===== src/rtl/fir_frame_scheduler.sv =====
// rtl/fir_frame_scheduler.sv - frame sequencer and coefficient-load arbiter for the two-channel polyphase FIR decimator
module fir_frame_scheduler #(
  parameter int MAC_SIZE   = 255,
  parameter int D          = 100,
  parameter int FS_DIV     = 512,
  parameter int COEFF_SIZE = 16,
  parameter int AW         = $clog2(MAC_SIZE)
) (
  input  logic                  clk,
  input  logic                  nrst,
  input  logic                  run,
  input  logic                  cfg_req,
  output logic                  cfg_ack,
  input  logic                  cfg_valid,
  output logic                  cfg_ready,
  input  logic [AW-1:0]         cfg_addr,
  input  logic [COEFF_SIZE-1:0] cfg_data,
  output logic                  cfg_err,
  output logic                  clk_fs,
  output logic                  clk_fs_d0,
  output logic                  clk_fs_d1,
  output logic                  clk_fs_d2,
  output logic                  en_0,
  output logic                  en_1,
  output logic                  c_we,
  output logic [AW-1:0]         c_addr,
  output logic [COEFF_SIZE-1:0] c_in,
  output logic                  mac_done,
  output logic                  out_valid,
  output logic                  out_ch
);

  localparam int TW = $clog2(FS_DIV);
  localparam int DW = $clog2(D + 1);

  localparam logic [TW-1:0] T_LAST = TW'(FS_DIV - 1);
  localparam logic [TW-1:0] T_D0   = TW'(1);
  localparam logic [TW-1:0] T_D1   = TW'(2);
  localparam logic [TW-1:0] T_D2   = TW'(3);
  localparam logic [TW-1:0] T_MAC  = TW'(MAC_SIZE + 3);
  localparam logic [DW-1:0] DEC_LAST = DW'(D - 1);
  localparam logic [AW:0]   MAC_LIM  = (AW + 1)'(MAC_SIZE);

  typedef enum logic [1:0] {
    S_IDLE,
    S_RUN,
    S_DRAIN,
    S_CFG
  } state_t;

  state_t                  state_q, state_d;
  logic [TW-1:0]           ftmr_q, ftmr_d;
  logic                    ph_q, ph_d;
  logic [DW-1:0]           dec0_q, dec0_d;
  logic [DW-1:0]           dec1_q, dec1_d;
  logic                    c_we_q, c_we_d;
  logic [AW-1:0]           c_addr_q, c_addr_d;
  logic [COEFF_SIZE-1:0]   c_in_q, c_in_d;
  logic                    cfg_err_q, cfg_err_d;

  logic                    in_frame;
  logic                    frame_end;
  logic                    mac_hit;
  logic [DW-1:0]           dec_cur;
  logic                    dec_wrap;
  logic                    accept;
  logic                    addr_ok;
  logic [TW-1:0]           ftmr_inc;

  // A frame is live in RUN and in DRAIN; DRAIN only finishes one already begun.
  assign in_frame  = (state_q == S_RUN) || (state_q == S_DRAIN);
  assign frame_end = in_frame && (ftmr_q == T_LAST);
  assign mac_hit   = in_frame && (ftmr_q == T_MAC);
  assign dec_cur   = ph_q ? dec1_q : dec0_q;
  assign dec_wrap  = (dec_cur == DEC_LAST);
  assign ftmr_inc  = frame_end ? '0 : ftmr_q + TW'(1);
  // The window closes in the same cycle cfg_req falls, so that beat is refused.
  assign accept    = (state_q == S_CFG) && cfg_req && cfg_valid;
  assign addr_ok   = ({1'b0, cfg_addr} < MAC_LIM);

  // State and datapath registers, cleared asynchronously.
  always_ff @(posedge clk or negedge nrst) begin
    if (!nrst) begin
      state_q   <= S_IDLE;
      ftmr_q    <= '0;
      ph_q      <= 1'b0;
      dec0_q    <= '0;
      dec1_q    <= '0;
      c_we_q    <= 1'b0;
      c_addr_q  <= '0;
      c_in_q    <= '0;
      cfg_err_q <= 1'b0;
    end else begin
      state_q   <= state_d;
      ftmr_q    <= ftmr_d;
      ph_q      <= ph_d;
      dec0_q    <= dec0_d;
      dec1_q    <= dec1_d;
      c_we_q    <= c_we_d;
      c_addr_q  <= c_addr_d;
      c_in_q    <= c_in_d;
      cfg_err_q <= cfg_err_d;
    end
  end

  // Next-state: sequencing, channel phase, decimation counters and write capture.
  always_comb begin
    state_d   = state_q;
    ftmr_d    = ftmr_q;
    ph_d      = ph_q;
    dec0_d    = dec0_q;
    dec1_d    = dec1_q;
    c_we_d    = 1'b0;
    c_addr_d  = c_addr_q;
    c_in_d    = c_in_q;
    cfg_err_d = 1'b0;

    // Phase flips at the frame boundary so the next frame serves the other channel.
    if (frame_end) begin
      ph_d = !ph_q;
    end

    if (mac_hit) begin
      if (ph_q) begin
        dec1_d = dec_wrap ? '0 : dec1_q + DW'(1);
      end else begin
        dec0_d = dec_wrap ? '0 : dec0_q + DW'(1);
      end
    end

    case (state_q)
      S_IDLE: begin
        ftmr_d = '0;
        if (cfg_req) begin
          state_d = S_CFG;
        end else if (run) begin
          state_d = S_RUN;
        end
      end
      S_RUN: begin
        ftmr_d = ftmr_inc;
        // An exit request in the frame's last cycle finishes the frame right here.
        if (!run || cfg_req) begin
          if (frame_end) begin
            state_d = cfg_req ? S_CFG : S_IDLE;
          end else begin
            state_d = S_DRAIN;
          end
        end
      end
      S_DRAIN: begin
        ftmr_d = ftmr_inc;
        if (frame_end) begin
          state_d = cfg_req ? S_CFG : S_IDLE;
        end
      end
      S_CFG: begin
        ftmr_d = '0;
        if (accept) begin
          if (addr_ok) begin
            c_we_d   = 1'b1;
            c_addr_d = cfg_addr;
            c_in_d   = cfg_data;
          end else begin
            cfg_err_d = 1'b1;
          end
        end
        // Leaving the window restarts filtering from a clean channel/decimation state.
        if (!cfg_req) begin
          state_d = S_IDLE;
          ph_d    = 1'b0;
          dec0_d  = '0;
          dec1_d  = '0;
        end
      end
      default: begin
        state_d = S_IDLE;
      end
    endcase
  end

  assign clk_fs    = (state_q == S_RUN) && (ftmr_q == '0);
  assign clk_fs_d0 = in_frame && (ftmr_q == T_D0);
  assign clk_fs_d1 = in_frame && (ftmr_q == T_D1);
  assign clk_fs_d2 = in_frame && (ftmr_q == T_D2);
  assign en_0      = in_frame && !ph_q;
  assign en_1      = in_frame && ph_q;
  assign mac_done  = mac_hit;
  assign out_valid = mac_hit && dec_wrap;
  assign out_ch    = mac_hit && dec_wrap && ph_q;
  assign cfg_ack   = (state_q == S_CFG) && cfg_req;
  assign cfg_ready = cfg_ack;
  assign c_we      = c_we_q;
  assign c_addr    = c_addr_q;
  assign c_in      = c_in_q;
  assign cfg_err   = cfg_err_q;

endmodule


===== config.mk =====
export PLATFORM = asap7
export DESIGN_NAME = fir_frame_scheduler
export DESIGN_NICKNAME = d
export VERILOG_FILES = /design/src/rtl/fir_frame_scheduler.sv
export SDC_FILE = /design/constraint.sdc
export NUM_CORES = 1
export LEC_CHECK = 0
export BUFFER_PORTS_ARGS = -buffer_cell BUFx2_ASAP7_75t_R
export CORE_MARGIN = 3
export CORE_UTILIZATION = 35
export CORNER = TC
export CTS_CLUSTER_DIAMETER = 8
export DETAILED_ROUTE_END_ITERATION = 10
export GPL_TIMING_DRIVEN = 0
export MAX_ROUTING_LAYER = M5
export PLACE_DENSITY = 0.65
export SLEW_MARGIN = 20
export SYNTH_ARGS = -nofsm -noshare
export SYNTH_HDL_FRONTEND = slang
export SYNTH_SLANG_ARGS = --single-unit

===== constraint.sdc =====
# times in ps, capacitances in fF
create_clock -name clk -period 370 [get_ports clk]
set_input_delay 55.5 -clock clk [delete_from_list [all_inputs] [get_ports clk]]
set_output_delay 55.5 -clock clk [all_outputs]
set_load 3 [all_outputs]

# ---- Yosys cells after proc, flatten, opt, wreduce, memory -nomap -nowiden
# Index checks and enable logic that the tools add are counted.
dict set report word_totals {
  ff_bits 52
  in_bits 29
  output_inout_bits 37
}
dict set report classes {
  n_addsub 3
  n_lt_le_gt_ge 1
  eq_ne 13
  mux 30
  n_reduce_logical 22
}
# cell n
set op_table {}
lappend op_table {{2-to-1 mux 7 bit} 11}
lappend op_table {{== test 9 x 2 -> 1 bit (second input constant)} 2}
lappend op_table {{== test 9 bit (second input constant)} 2}
lappend op_table {{one-hot mux 9 bit (2 select lines)} 1}
lappend op_table {{adder 7 x 1 -> 7 bit (second input constant)} 2}
lappend op_table {{2-to-1 mux 2 bit} 7}
lappend op_table {{logical AND 1 bit} 12}
lappend op_table {{adder 9 x 1 -> 9 bit (second input constant)} 1}
lappend op_table {{== test 9 x 1 -> 1 bit (second input constant)} 1}
lappend op_table {{zero test 9 bit} 1}
lappend op_table {{2-to-1 mux 1 bit} 9}
lappend op_table {{2-to-1 mux 9 bit} 1}
lappend op_table {{< comparator 8 bit (second input constant)} 1}
lappend op_table {{one-hot mux 2 bit (4 select lines)} 1}
lappend op_table {{== test 7 bit (second input constant)} 1}
lappend op_table {{== test 2 bit (second input constant)} 2}
lappend op_table {{inequality test 2 bit (second input constant)} 2}
lappend op_table {{AND reduction 4 bit} 1}
lappend op_table {{OR reduction 2 bit} 2}
lappend op_table {{inequality test 3 bit (second input constant)} 1}
lappend op_table {{AND reduction 3 bit} 1}
lappend op_table {{== test 2 x 1 -> 1 bit (second input constant)} 1}
lappend op_table {{zero test 1 bit} 2}
lappend op_table {{zero test 2 bit} 1}
lappend op_table {{other kinds (2)} 3}

# ---- Depth between registers and ports, before layout
# Gate-level depths: netlist of run 1.
dict set report depth {
  depth_word 7
  ltp_mapped 7
  depth_no_buf 5
}

# ---- Worst setup path after synthesis of run 1
# No wires, ideal clock.
dict set report synth_path {
  path_type {register -> output}
  startpoint {register state_q[1]}
  endpoint {output out_ch}
  t_arrival_ps 253.0
  t_required_ps 314.5
  setup_slack_ps 61.5
  path_stages_with_launch 8
  path_buffers 2
  cell_sequence {DFFASRHQNx1 > BUFx3 > XNOR2x1 > OR4x1 > BUFx3 > OR2x2 > OR3x1 > INVx1}
}
dict set report synth_between {
  elab_chain_len 5
  word_cells_on_any_way 6
  cone_classes {eq/ne (2); reduce/logical (4)}
}
# item line_no
set synth_lines {}
lappend synth_lines {{start, declared} 51} ;# state_t state_q, state_d;
lappend synth_lines {{start signal, assigned} 94} ;# state_q <= state_d;
lappend synth_lines {{== test 2 x 1 -> 1 bit or == test 2 bit (tied branches)} 71} ;# assign in_frame = (state_q == S_RUN) || (state_q == S_DRAIN);
lappend synth_lines {{logical OR 1 bit (*)} 71}
lappend synth_lines {{logical AND 1 bit (*)} 73} ;# assign mac_hit = in_frame && (ftmr_q == T_MAC);
lappend synth_lines {{logical AND 1 bit (*) (2 in a row)} 190} ;# assign out_ch = mac_hit && dec_wrap && ph_q;
lappend synth_lines {{end, declared} 30} ;# output logic out_ch
# Mark *: on every way between the ends. The rest lies on a longest branch, timed or not.

# ---- Final worst setup path of run 1
# Ends and elaborated chain as after synthesis.

==> results of run 1 <==
[final timing paths]
path / startpoint / endpoint / slack, ps / cells past startpoint
setup / recovery: state_q[1]$_DFFE_PN0P_ / out_ch / 11 / 6
setup reg to reg: state_q[1]$_DFFE_PN0P_ / dec1_q[4]$_DFF_PN0_ / 51 / 6
min in group clk: cfg_addr[4] / c_addr[4]$_DFFE_PN0P_ / 8 / 3
hold reg to reg: c_addr[4]$_DFFE_PN0P_ / c_addr[4]$_DFFE_PN0P_ / 58 / 1
max in group asynchronous: nrst / ftmr_q[6]$_DFF_PN0_ / 261 / 4
hold / removal: nrst / c_addr[6]$_DFFE_PN0P_ / 5 / 2
[logic make-up after synthesis]
family	after synthesis	share of synthesized area (%)
and+or+nand+nor	111	26.8
buffers and inverters	53	7.50
DFF	52	50.9
AOI/OAI and AO/OA	41	10.5
xor gates and xnor gates	10	4.18
other	1	0.113
[cells in the final DEF (no fill, tap or decap), types with 2 or more instances in the layout]
cell         netlist  routed
OR5x1              5       5
NAND2x1           13      13
AO21x1            24      24
INVx1             37      37
OR4x1              8       8
XOR2x2             9       9
BUFx6f             1       2
BUFx3              3      16
AND5x1             3       3
BUFx2             12      83
NOR2x1             2       2
OR2x2              7       6
AND4x1             5       5
OR3x1             13      13
AND3x1            37      37
DFFASRHQNx1       52      52
TIEHIx1            1      52
OAI21x1            7       7
AND2x2            13      13
OA21x2             7       7
[final cells by class]
class                   count  area, µm²  share of cell area (%)
plain buffers              13       1.02                    2.01
clock inverters             1      0.321                   0.632
flip-flops and latches     52       19.7                    38.8
inverters                  37       1.62                    3.19
tie cells                  52       2.27                    4.48
clock buffers               7      0.642                    1.26
well taps                  76       2.22                    4.36
multi-input cells         162       16.1                    31.8
repair buffers             84       6.84                    13.5
[power groups by stage]
| stage | registers, mW | logic, mW | clock network (mW) |
|---|---|---|---|
| 2_1_floorplan | 0.208 | 0.175 | 0 |
| 3_3_place_gp | 0.210 | 0.250 | 0 |
| 3_5_place_dp | 0.210 | 0.251 | 0 |
| 4_1_cts | 0.205 | 0.258 | 0.0865 |
| 5_1_grt | 0.205 | 0.274 | 0.0911 |
| 6_report | 0.203 | 0.259 | 0.0849 |
[Yosys cell counts (5+ instances only)]
library cell and instances:
AO21x1 24, OA21x2 7, BUFx2 12, DFFASRHQNx1 52, OR4x1 8, AND3x1 37
INVx1 37, OAI21x1 7, OR2x2 7, OR3x1 13, AND2x2 13, OR5x1 5
XOR2x2 9, NAND2x1 13, AND4x1 5
[layer usage]
layer,global-route usage (%),vias to the layer above
M1,-,1121
M5,2.94,0
M2,7.34,1531
M3,8.08,134
M6,-,0
M4,1.61,61
M7,-,-
[sequential cells by signal, indices dropped and copies added, names as in the netlist]
register  count
c_in         16
ftmr_q        9
c_addr        8
dec0_q        7
dec1_q        7
state_q       2
c_we          1
cfg_err       1
ph_q          1
[per-stage QoR]
step           cells  setup slack [ps]  utilization, %  hold WS (ps)
3_5_place_dp     460              37.0            44.6          59.9
3_3_place_gp     460              36.6            44.6          59.4
6_report         484              11.5            47.2          4.98
4_1_cts          474             -4.43            46.3          5.75
2_1_floorplan    319              61.5               -          34.3
5_1_grt          484             -1.32            47.2          2.78
[what timing repair did]
action | CTS | global route
gates resized for setup | 5 | 0
endpoints found under the hold margin | 0 | 13
setup buffers | 6 | 10
pin swaps | 2 | 2
hold buffers | 0 | 1
setup endpoints to repair | 3 | 5
==> key figures, run 1 <==
Global routing
  • First-pass GRT wire length: 1.42 mm
  • Number of global-route vias before repair: 2747
  • Largest net degree at the start of global routing: 53
  • Aggregate global-route resource usage: 5.29%
  • Total grt overflow: 0

Pwr
  • PnR Total Power: 0.547 mW
  • P_int: 0.332 mW
  • Worst vdd ir: 4.04 mV
  • Sw Ratio: 39.2%
  • Pwr Density: 10800 nW/µm²
  • Clock power share: 15.5%
  • Combinational share of power: 47.3%
  • Pleak: 38.8 nW
  • P_sw: 0.215 mW
  • Power share of the sequential group: 37.2%

Place
  • Final GP Congestion: 0.598
  • Placed Area: 47.9 µm²
  • Final HPWL DP: 699 µm
  • I/O Buffers: 65

Drt
  • Final ANT Viol Nets: 0
  • Routed Wire Length: 918 µm
  • Post-DR wirelength/cell: 1.90 µm
  • DR vias: 2847
  • Vias per inst: 5.88
  • First DRT Iteration DRCs: 26
  • DR top layer: M5
  • M3 WL post-DR: 442 µm
  • DRC: 0
  • DR pass1 iterations: 2
  • M4 wire len: 70 µm
  • M2 Routed Length: 301 µm

Status
  • Status: finished clean

Die
  • Die H: 16.5 µm
  • Die ar.: 273 µm²
  • CORE AREA: 107 µm²
  • IO Count: 66
  • Die X: 16.5 µm
  • Starting Density: 36.0%
  • Placement Rows: 38

Clocking
  • CTS tree: done
  • CTS Buf Count: 5
  • CTS H-Tree Depth: 2
  • Clk buf depth: 2
  • Clock Sinks: 52
  • Clock Latency Late Sink: 60 ps
  • Clock slew at reported path FFs: 50 ps
  • CTS root buf: BUFx2

Worst setup path
  • WP data arrival: 303 ps
  • Buffer and inverter count on the worst path: 2
  • Cells along the critical path: XNOR2x1 > OR4x1 > OR2x6 > OR3x1 > INVx1 > BUFx3
  • CP top delay family: simple AND/OR/NAND/NOR gates
  • WP data required: 315 ps
  • Crit end category: primary output
  • CP startpoint kind: register
  • Critical path's largest stage delay: 77 ps
  • WS Path Type: register to primary output
  • Slowest CP cell: DFFASRHQNx1
  • Worst-path fanout max: 2

Synthesis
  • Cell count after synthesis: 268
  • FFs w/ async S/R, synth: 100%
  • Library cells used by synthesis: 29
  • Seq/Total Area, Yosys: 50.9%
  • Seq cells post-synth: 52
  • Top_reg_cell synth: DFFASRHQNx1
  • Cell taking the most area after synthesis: DFFASRHQNx1
  • Yosys Warn Count: 1
  • Area of the mapped netlist: 38.7 µm²
  • Mapped Avg Cell Area: 0.144 µm²
  • Top cell type's share of synthesized area: 50.9%
  • Top post-synthesis cells by area: DFFASRHQNx1, AND3x1, AO21x1, INVx1, XOR2x2

Layout
  • Nets@finish: 436
  • N_diodes: 0
  • Share of cells above drive strength 1: 35.3%
  • Final instance area: 50.8 µm²
  • # fillers: 578
  • Area growth, synth to finish: 31.2%

Timing
  • Final Critical Period: 359 ps
  • Worst Tran Pin Value: 72.9 ps
  • Fin Setup TNS: 0 ps
  • Final setup fails: 0
  • RSZ-0062 raised after global routing: yes
  • Endpoints failing hold: 0
  • F_max: 2.79 GHz
  • Fin Clk Skew: 7.52 ps
  • Fraction of the cycle the final worst path needs: 96.9%
  • Count of final max-slew check failures: 0
  • Slew HR: 77.2%

Job
  • Max_cap viols: 0

Min path
  • Worst hold path class: input port to asynchronous set/reset pin
No activity file was read; power rests on OpenSTA's default activity.
==> run 2, diff against run 1 <==
ABC_AREA = 1   (was not set)
PLACE_DENSITY = 0.64   (was 0.65)
==> run 2 against run 1 <==
Effect of this change: fmax decreased by 2.0%; combinational power up 27%; sequential cell count unchanged; synthesized cell count up 19%; final cell count increased by 10%; via count rose by 7.5%; hold slack got worse by 1.1 ps; highest routed layer unchanged.
==> key figures, run 2 <==
Timing
  • Fin Setup TNS: 0 ps (unchanged)
  • Slew HR: 79.9% (+2.7 points)
  • Fraction of the cycle the final worst path needs: 98.9% (+2.0 points)
  • Final Critical Period: 366 ps (+7.25 ps)
  • Count of final max-slew check failures: 0 (unchanged)
  • WHS: 3.86 ps (-1.12 ps)
  • F_max: 2.73 GHz (-2.0%)
  • Final setup fails: 0 (unchanged)
  • Endpoints failing hold: 0 (unchanged)
  • RSZ-0062 raised after global routing: yes
  • Fin Clk Skew: 4.20 ps (-3.33 ps)
  • Worst Tran Pin Value: 64.3 ps (-8.67 ps)

Clocking
  • Clk buf depth: 2 (unchanged)
  • Clock slew at reported path FFs: 30 ps (-20 ps)
  • Clock Sinks: 52 (unchanged)
  • CTS H-Tree Depth: 2 (unchanged)
  • CTS root buf: BUFx4
  • Clock Latency Late Sink: 61 ps (about the same)
  • CTS Buf Count: 5 (unchanged)
  • CTS tree: done

Synthesis
  • Yosys Warn Count: 1 (unchanged)
  • Seq cells post-synth: 52 (unchanged)
  • Area of the mapped netlist: 43.7 µm² (+13%)
  • Seq/Total Area, Yosys: 45.1% (-5.8 points)
  • FFs w/ async S/R, synth: 100% (unchanged)
  • Mapped Avg Cell Area: 0.137 µm² (-5.5%)
  • Top_reg_cell synth: DFFASRHQNx1
  • Cell taking the most area after synthesis: DFFASRHQNx1
  • Library cells used by synthesis: 29 (unchanged)
  • Cell count after synthesis: 320 (+19%)
  • Top post-synthesis cells by count: INVx1, DFFASRHQNx1, AND3x1
  • Top post-synthesis cells by area: DFFASRHQNx1, AND3x1, AO21x1, INVx1, NOR2x1
  • Cell with the most instances after synthesis: INVx1
  • Top cell type's share of synthesized area: 45.1% (-5.8 points)

Worst setup path
  • WS Path Type: register to primary output
  • Most frequent CP cell: NOR2x2
  • Slowest CP cell: DFFASRHQNx1
  • WP data arrival: 310 ps (+7 ps)
  • CP startpoint kind: register
  • WP data required: 315 ps (about the same)
  • Crit end category: primary output
  • Cells along the critical path: NAND2x1 > NOR2x2 > NAND2x2 > NOR2x2 > AND3x4 > AND2x2 > BUFx2
  • Worst-path fanout max: 4 (+2)
  • Critical path's largest stage delay: 78 ps (about the same)

Drt
  • Routed Wire Length: 960 µm (+4.6%)
  • M4 wire len: 209 µm (+200%)
  • First DRT Iteration DRCs: 50 (+92%)
  • M3 WL post-DR: 371 µm (-16%)
  • Vias per inst: 5.74 (-2.4%)
  • Post-DR wirelength/cell: 1.80 µm (-5.0%)
  • DRC: 0 (unchanged)
  • M2 Routed Length: 358 µm (+19%)
  • DR vias: 3060 (+7.5%)
  • Final ANT Viol Nets: 0 (unchanged)
  • DR pass1 iterations: 4 (+2)

Global routing
  • Number of global-route vias before repair: 2958 (+7.7%)
  • Largest net degree at the start of global routing: 53 (unchanged)
  • Total grt overflow: 0 (unchanged)
  • First-pass GRT wire length: 1.51 mm (+6.3%)
  • Aggregate global-route resource usage: 5.14% (-0.15 points)

Layout
  • Commonest non-fill, non-tap cell in the layout: BUFx2
  • Nets@finish: 481 (+10%)
  • Finished Layout Cells: 533 (+10%)
  • N_diodes: 0 (unchanged)
  • Area growth, synth to finish: 25.9%
  • Share of cells above drive strength 1: 30.0% (-5.3 points)
  • Most frequent cells in the layout: BUFx2, INVx1, DFFASRHQNx1, TIEHIx1, AND3x1
  • Max reg flops: 16 (unchanged)

Job
  • Max_cap viols: 0 (unchanged)

Place
  • I/O Buffers: 65 (unchanged)
  • Final GP Congestion: 0.576 (-3.7%)
  • Placed insts: 516 (+12%)
  • Final HPWL DP: 771 µm (+10%)

Status
  • Status: finished clean

Die
  • Placement Rows: 40 (+5.3%)
  • IO Count: 66 (unchanged)
  • Starting Density: 36.4% (+0.34 points)
  • Die ar.: 295 µm² (+8.1%)
  • Die X: 17.2 µm (+4.0%)
  • Die H: 17.2 µm (+4.0%)
  • CORE AREA: 120 µm² (+12%)

Pwr
  • Worst vdd ir: 6.30 mV (+56%)
  • Pleak: 38.9 nW (+0.45%)
  • Pwr Density: 11500 nW/µm² (+6.6%)

Min path
  • Worst hold path class: input port to asynchronous set/reset pin
-- run 2: per-stage QoR --
| step | setup WS [ps] | util (%) | power [mW] | instance area, µm² |
|---|---|---|---|---|
| after floorplan | 78.7 | - | 0.450 | 45.9 |
| after global placement | 53.8 | 44.1 | 0.536 | 53.0 |
| after detailed placement | 52.9 | 44.1 | 0.538 | 53.0 |
| after CTS | 1.10 | 45.1 | 0.634 | 54.2 |
| after global routing | -9.59 | 45.8 | 0.662 | 55.0 |
| final | 4.24 | 45.8 | 0.632 | 55.0 |
-- run 2: power breakdown --
part / internal [mW] / total [mW] / leakage [nW] / switching (mW)
Clock: 0.0304 / 0.0867 / 0.895 / 0.0562
Sequential: 0.195 / 0.216 / 8.05 / 0.0208
Combinational: 0.135 / 0.330 / 30.0 / 0.195
Total: 0.360 / 0.632 / 38.9 / 0.272
-- run 2: worst paths after layout --
check,endpoint,slack [ps],start,cells past startpoint
worst max-delay path,out_ch,4,ftmr_q[7]$_DFF_PN0_,7
worst min-delay path,dec1_q[5]$_DFF_PN0_,4,nrst,2
worst max register to register,dec1_q[6]$_DFF_PN0_,86,ph_q$_DFF_PN0_,8
worst min register to register,ftmr_q[7]$_DFF_PN0_,63,ftmr_q[7]$_DFF_PN0_,1
max in group asynchronous,c_addr[5]$_DFFE_PN0P_,278,nrst,4
min in group clk,c_in[14]$_DFFE_PN0P_,22,cfg_data[14],3
-- run 2: area by class of cell --
class	count	area (µm²)
plain buffers	9	0.671
clock buffers	6	0.583
clock inverters	2	0.190
fillers	611	65.1
inverters	61	2.76
multi-input cells	197	20.6
flip-flops and latches	52	19.7
well taps	80	2.33
tie cells	52	2.27
repair buffers	74	5.92
-- run 2: routing by layer --
metal / share of wire [%] / GRT usage [%] / vias up
M1: - / - / 1222
M2: 37 / 7.84 / 1653
M3: 39 / 6.26 / 161
M6: 0 / - / 0
M5: 2.1 / 1.01 / 0
M7: 0 / - / -
M4: 22 / 4.66 / 24
-- run 2: cells by family (layout without fill, tap and decap cells) --
| family | after synthesis | count (layout) | synth area share [%] |
|---|---|---|---|
| other | 1 | 52 | 0.100 |
| XOR/XNOR | 5 | 5 | 1.87 |
| buffers and inverters | 70 | 152 | 7.81 |
| AND/OR/NAND/NOR | 133 | 133 | 31.8 |
| flip-flops | 52 | 52 | 45.1 |
| AO/OA/AOI/OAI | 59 | 59 | 13.3 |
-- run 2: repair_timing --
item	in CTS	in global routing
hold buffers	0	1
pin swaps	0	1
setup buffers	5	1
resized for setup	0	2
endpoints found under the hold margin	0	8
endpoints found under the setup margin	2	2
-- run 2: critical path: cells and delay by family, from the launching register on --
family | cells | cell delay, ps
flip-flops | 1 | 78
buffers and inverters | 1 | 23
AND/OR/NAND/NOR | 6 | 146
==> run 3, diff against run 2 <==
ABC_AREA = not set   (was 1)
PLACE_DENSITY = 0.65   (was 0.64)
SKIP_CTS_REPAIR_TIMING = 1   (was not set)
==> run 3 against run 2 <==
Effect of this change: the flow now finishes with violations (negative setup slack); clock power down 2%; final cell count down 9.0%; setup slack worse by 19 ps; sequential cell count unchanged; critical endpoint unchanged.
==> key figures, run 3 (synthesis gave the netlist of run 1 again) <==
Pwr
  • Worst vdd ir: 4.06 mV (-36%)
  • P_sw: 0.215 mW (-21%)
  • Clock power share: 15.5% (+1.8 points)
  • Pwr Density: 10700 nW/µm² (-6.5%)
  • P_int: 0.333 mW (-7.5%)
  • Sw Ratio: 39.2% (-3.8 points)
  • PnR Total Power: 0.548 mW (-13%)
  • Pleak: 39.4 nW (+1.1%)
  • Power share of the sequential group: 37.4% (+3.3 points)
  • Combinational share of power: 47.1% (-5.1 points)

Timing
  • RSZ-0062 raised after global routing: yes
  • Setup ws final: -14.9 ps (-19.1 ps)
  • Worst Tran Pin Value: 74.3 ps (+10.0 ps)
  • Slew HR: 76.8% (-3.1 points)
  • F_max: 2.60 GHz (-5.0%)
  • Count of final max-slew check failures: 0 (unchanged)
  • Final setup fails: 3 (+3)
  • Fin Clk Skew: 7.94 ps (+3.75 ps)
  • Fraction of the cycle the final worst path needs: 104% (+5.2 points)
  • Final Critical Period: 385 ps (+19.1 ps)
  • Endpoints failing hold: 0 (unchanged)

Layout
  • Final core occ: 47.5% (+1.7 points)
  • Area growth, synth to finish: 31.8%
  • Commonest non-fill, non-tap cell in the layout: BUFx2
  • Most frequent cells in the layout: BUFx2, DFFASRHQNx1, TIEHIx1, INVx1, AND3x1
  • # fillers: 569 (-6.9%)
  • Max reg flops: 16 (unchanged)
  • Nets@finish: 437 (-9.1%)
  • Finished Layout Cells: 485 (-9.0%)
  • N_diodes: 0 (unchanged)
  • Share of cells above drive strength 1: 35.5% (+5.4 points)

Drt
  • DR pass1 iterations: 3 (-1)
  • Final ANT Viol Nets: 0 (unchanged)
  • M4 wire len: 73 µm (-65%)
  • DR top layer: M5
  • Post-DR wirelength/cell: 1.87 µm (+3.8%)
  • First DRT Iteration DRCs: 42 (-16%)
  • M2 Routed Length: 295 µm (-18%)
  • Routed Wire Length: 907 µm (-5.5%)
  • DRC: 0 (unchanged)
  • DR vias: 2856 (-6.7%)
  • M3 WL post-DR: 432 µm (+16%)
  • Vias per inst: 5.89 (+2.6%)

Status
  • Status: complete, but fails checks
  • Failing checks: negative setup slack

Worst setup path
  • Crit Reg-Reg Startpoint: state_q[1]$_DFFE_PN0P_
  • Slowest CP cell: DFFASRHQNx1
  • WS Path Type: register to primary output
  • Critical path's largest stage delay: 69 ps (-8 ps)
  • WP data arrival: 329 ps (+19 ps)
  • Reg2reg end: dec1_q[4]$_DFF_PN0_
  • Worst-path fanout max: 8 (+4)
  • R2r setup slk: 38 ps (-49 ps)
  • Cells along the critical path: BUFx6f > XNOR2x1 > OR4x1 > BUFx6f > OR2x6 > OR3x1 > INVx1 > BUFx3
  • Worst Setup SP: state_q[1]$_DFFE_PN0P_
  • Worst Reg2Reg Path Length in Cells: 8 (unchanged)
  • CP startpoint kind: register
  • WP data required: 315 ps (about the same)
  • Most frequent CP cell: BUFx6f
  • Crit end category: primary output

Place
  • Final GP Congestion: 0.598 (+3.8%)
  • Placed insts: 460 (-11%)
  • Final HPWL DP: 699 µm (-9.3%)
  • I/O Buffers: 65 (unchanged)

Die
  • Placement Rows: 38 (-5.0%)
  • Die X: 16.5 µm (-3.8%)
  • Starting Density: 36.0% (-0.34 points)
  • CORE AREA: 107 µm² (-11%)
  • Die H: 16.5 µm (-3.8%)
  • Die ar.: 273 µm² (-7.5%)
  • IO Count: 66 (unchanged)

Clocking
  • Clk buf depth: 2 (unchanged)
  • Clock Latency Late Sink: 60 ps (about the same)
  • CTS tree: done
  • CTS H-Tree Depth: 2 (unchanged)
  • Clock slew at reported path FFs: 50 ps (+20 ps)
  • CTS root buf: BUFx2
  • Clock Sinks: 52 (unchanged)
  • CTS Buf Count: 5 (unchanged)

Global routing
  • First-pass GRT wire length: 1.39 mm (-7.8%)
  • Number of global-route vias before repair: 2705 (-8.6%)
  • Largest net degree at the start of global routing: 53 (unchanged)
  • Total grt overflow: 0 (unchanged)
  • Aggregate global-route resource usage: 5.19% (+0.049 points)

Job
  • Max_cap viols: 0 (unchanged)

Min path
  • Worst hold path class: input port to asynchronous set/reset pin
run 3: changes by cell type in the layout (fill, tap and decap cells not counted), moves of 6 or more:
| cell | delta |
|---|---|
| NOR2x1 | -27 |
| INVx1 | -20 |
| OR3x1 | +12 |
| AO21x1 | -10 |
| BUFx3 | +10 |
| NOR3x1 | -8 |
| OR4x1 | +8 |
| NAND2x1 | -7 |
| NAND2x2 | -7 |
| BUFx2 | +6 |
| NAND3x1 | -6 |
| OR2x2 | +6 |
| XOR2x2 | +6 |
run 3: critical path: cells and delay by family, from the launching register on:
family / cells / cell delay (ps)
xor+xnor: 1 / 24
flops: 1 / 69
simple gates: 3 / 97
buf+inv: 4 / 76
run 3: per-layer routing:
metal / GRT usage, % / vias up
M1: - / 1123
M2: 7.31 / 1538
M3: 7.80 / 131
M4: 1.61 / 64
M5: 2.89 / 0
M6: - / 0
M7: - / -
run 3: worst max-delay path by stage:
stage                   to
floorplan           out_ch
detailed placement  out_ch
CTS                 out_ch
global placement    out_ch
finish              out_ch
global route        out_ch
run 3: area by class of cell:
class,count,area (µm²),area share [%]
multi-input cells,162,16.1,31.6
well taps,76,2.22,4.34
tie cells,52,2.27,4.46
repair buffers,82,6.63,13.0
clock buffers,7,0.642,1.26
plain buffers,16,1.46,2.86
clock inverters,1,0.321,0.629
inverters,37,1.62,3.17
flip-flops and latches,52,19.7,38.6
run 3: power by group through the flow:
stage / clock [mW] / sequential [mW] / combinational [mW]
floorplan: 0 / 0.208 / 0.175
global placement: 0 / 0.210 / 0.250
detailed placement: 0 / 0.210 / 0.251
CTS: 0.0865 / 0.205 / 0.252
global route: 0.0909 / 0.207 / 0.273
finish: 0.0850 / 0.205 / 0.258
run 3: stage by stage:
| stage | setup WS (ps) | instance area (µm²) | hold WS (ps) | setup TNS [ps] |
|---|---|---|---|---|
| CTS | -38.9 | 48.9 | 5.75 | -64.4 |
| global placement | 36.6 | 47.9 | 59.4 | 0 |
| detailed placement | 37.0 | 47.9 | 59.9 | 0 |
| floorplan | 61.5 | 40.9 | 34.3 | 0 |
| finish | -14.9 | 51.0 | 4.86 | -28.8 |
| global route | -28.2 | 51.0 | 2.78 | -69.1 |
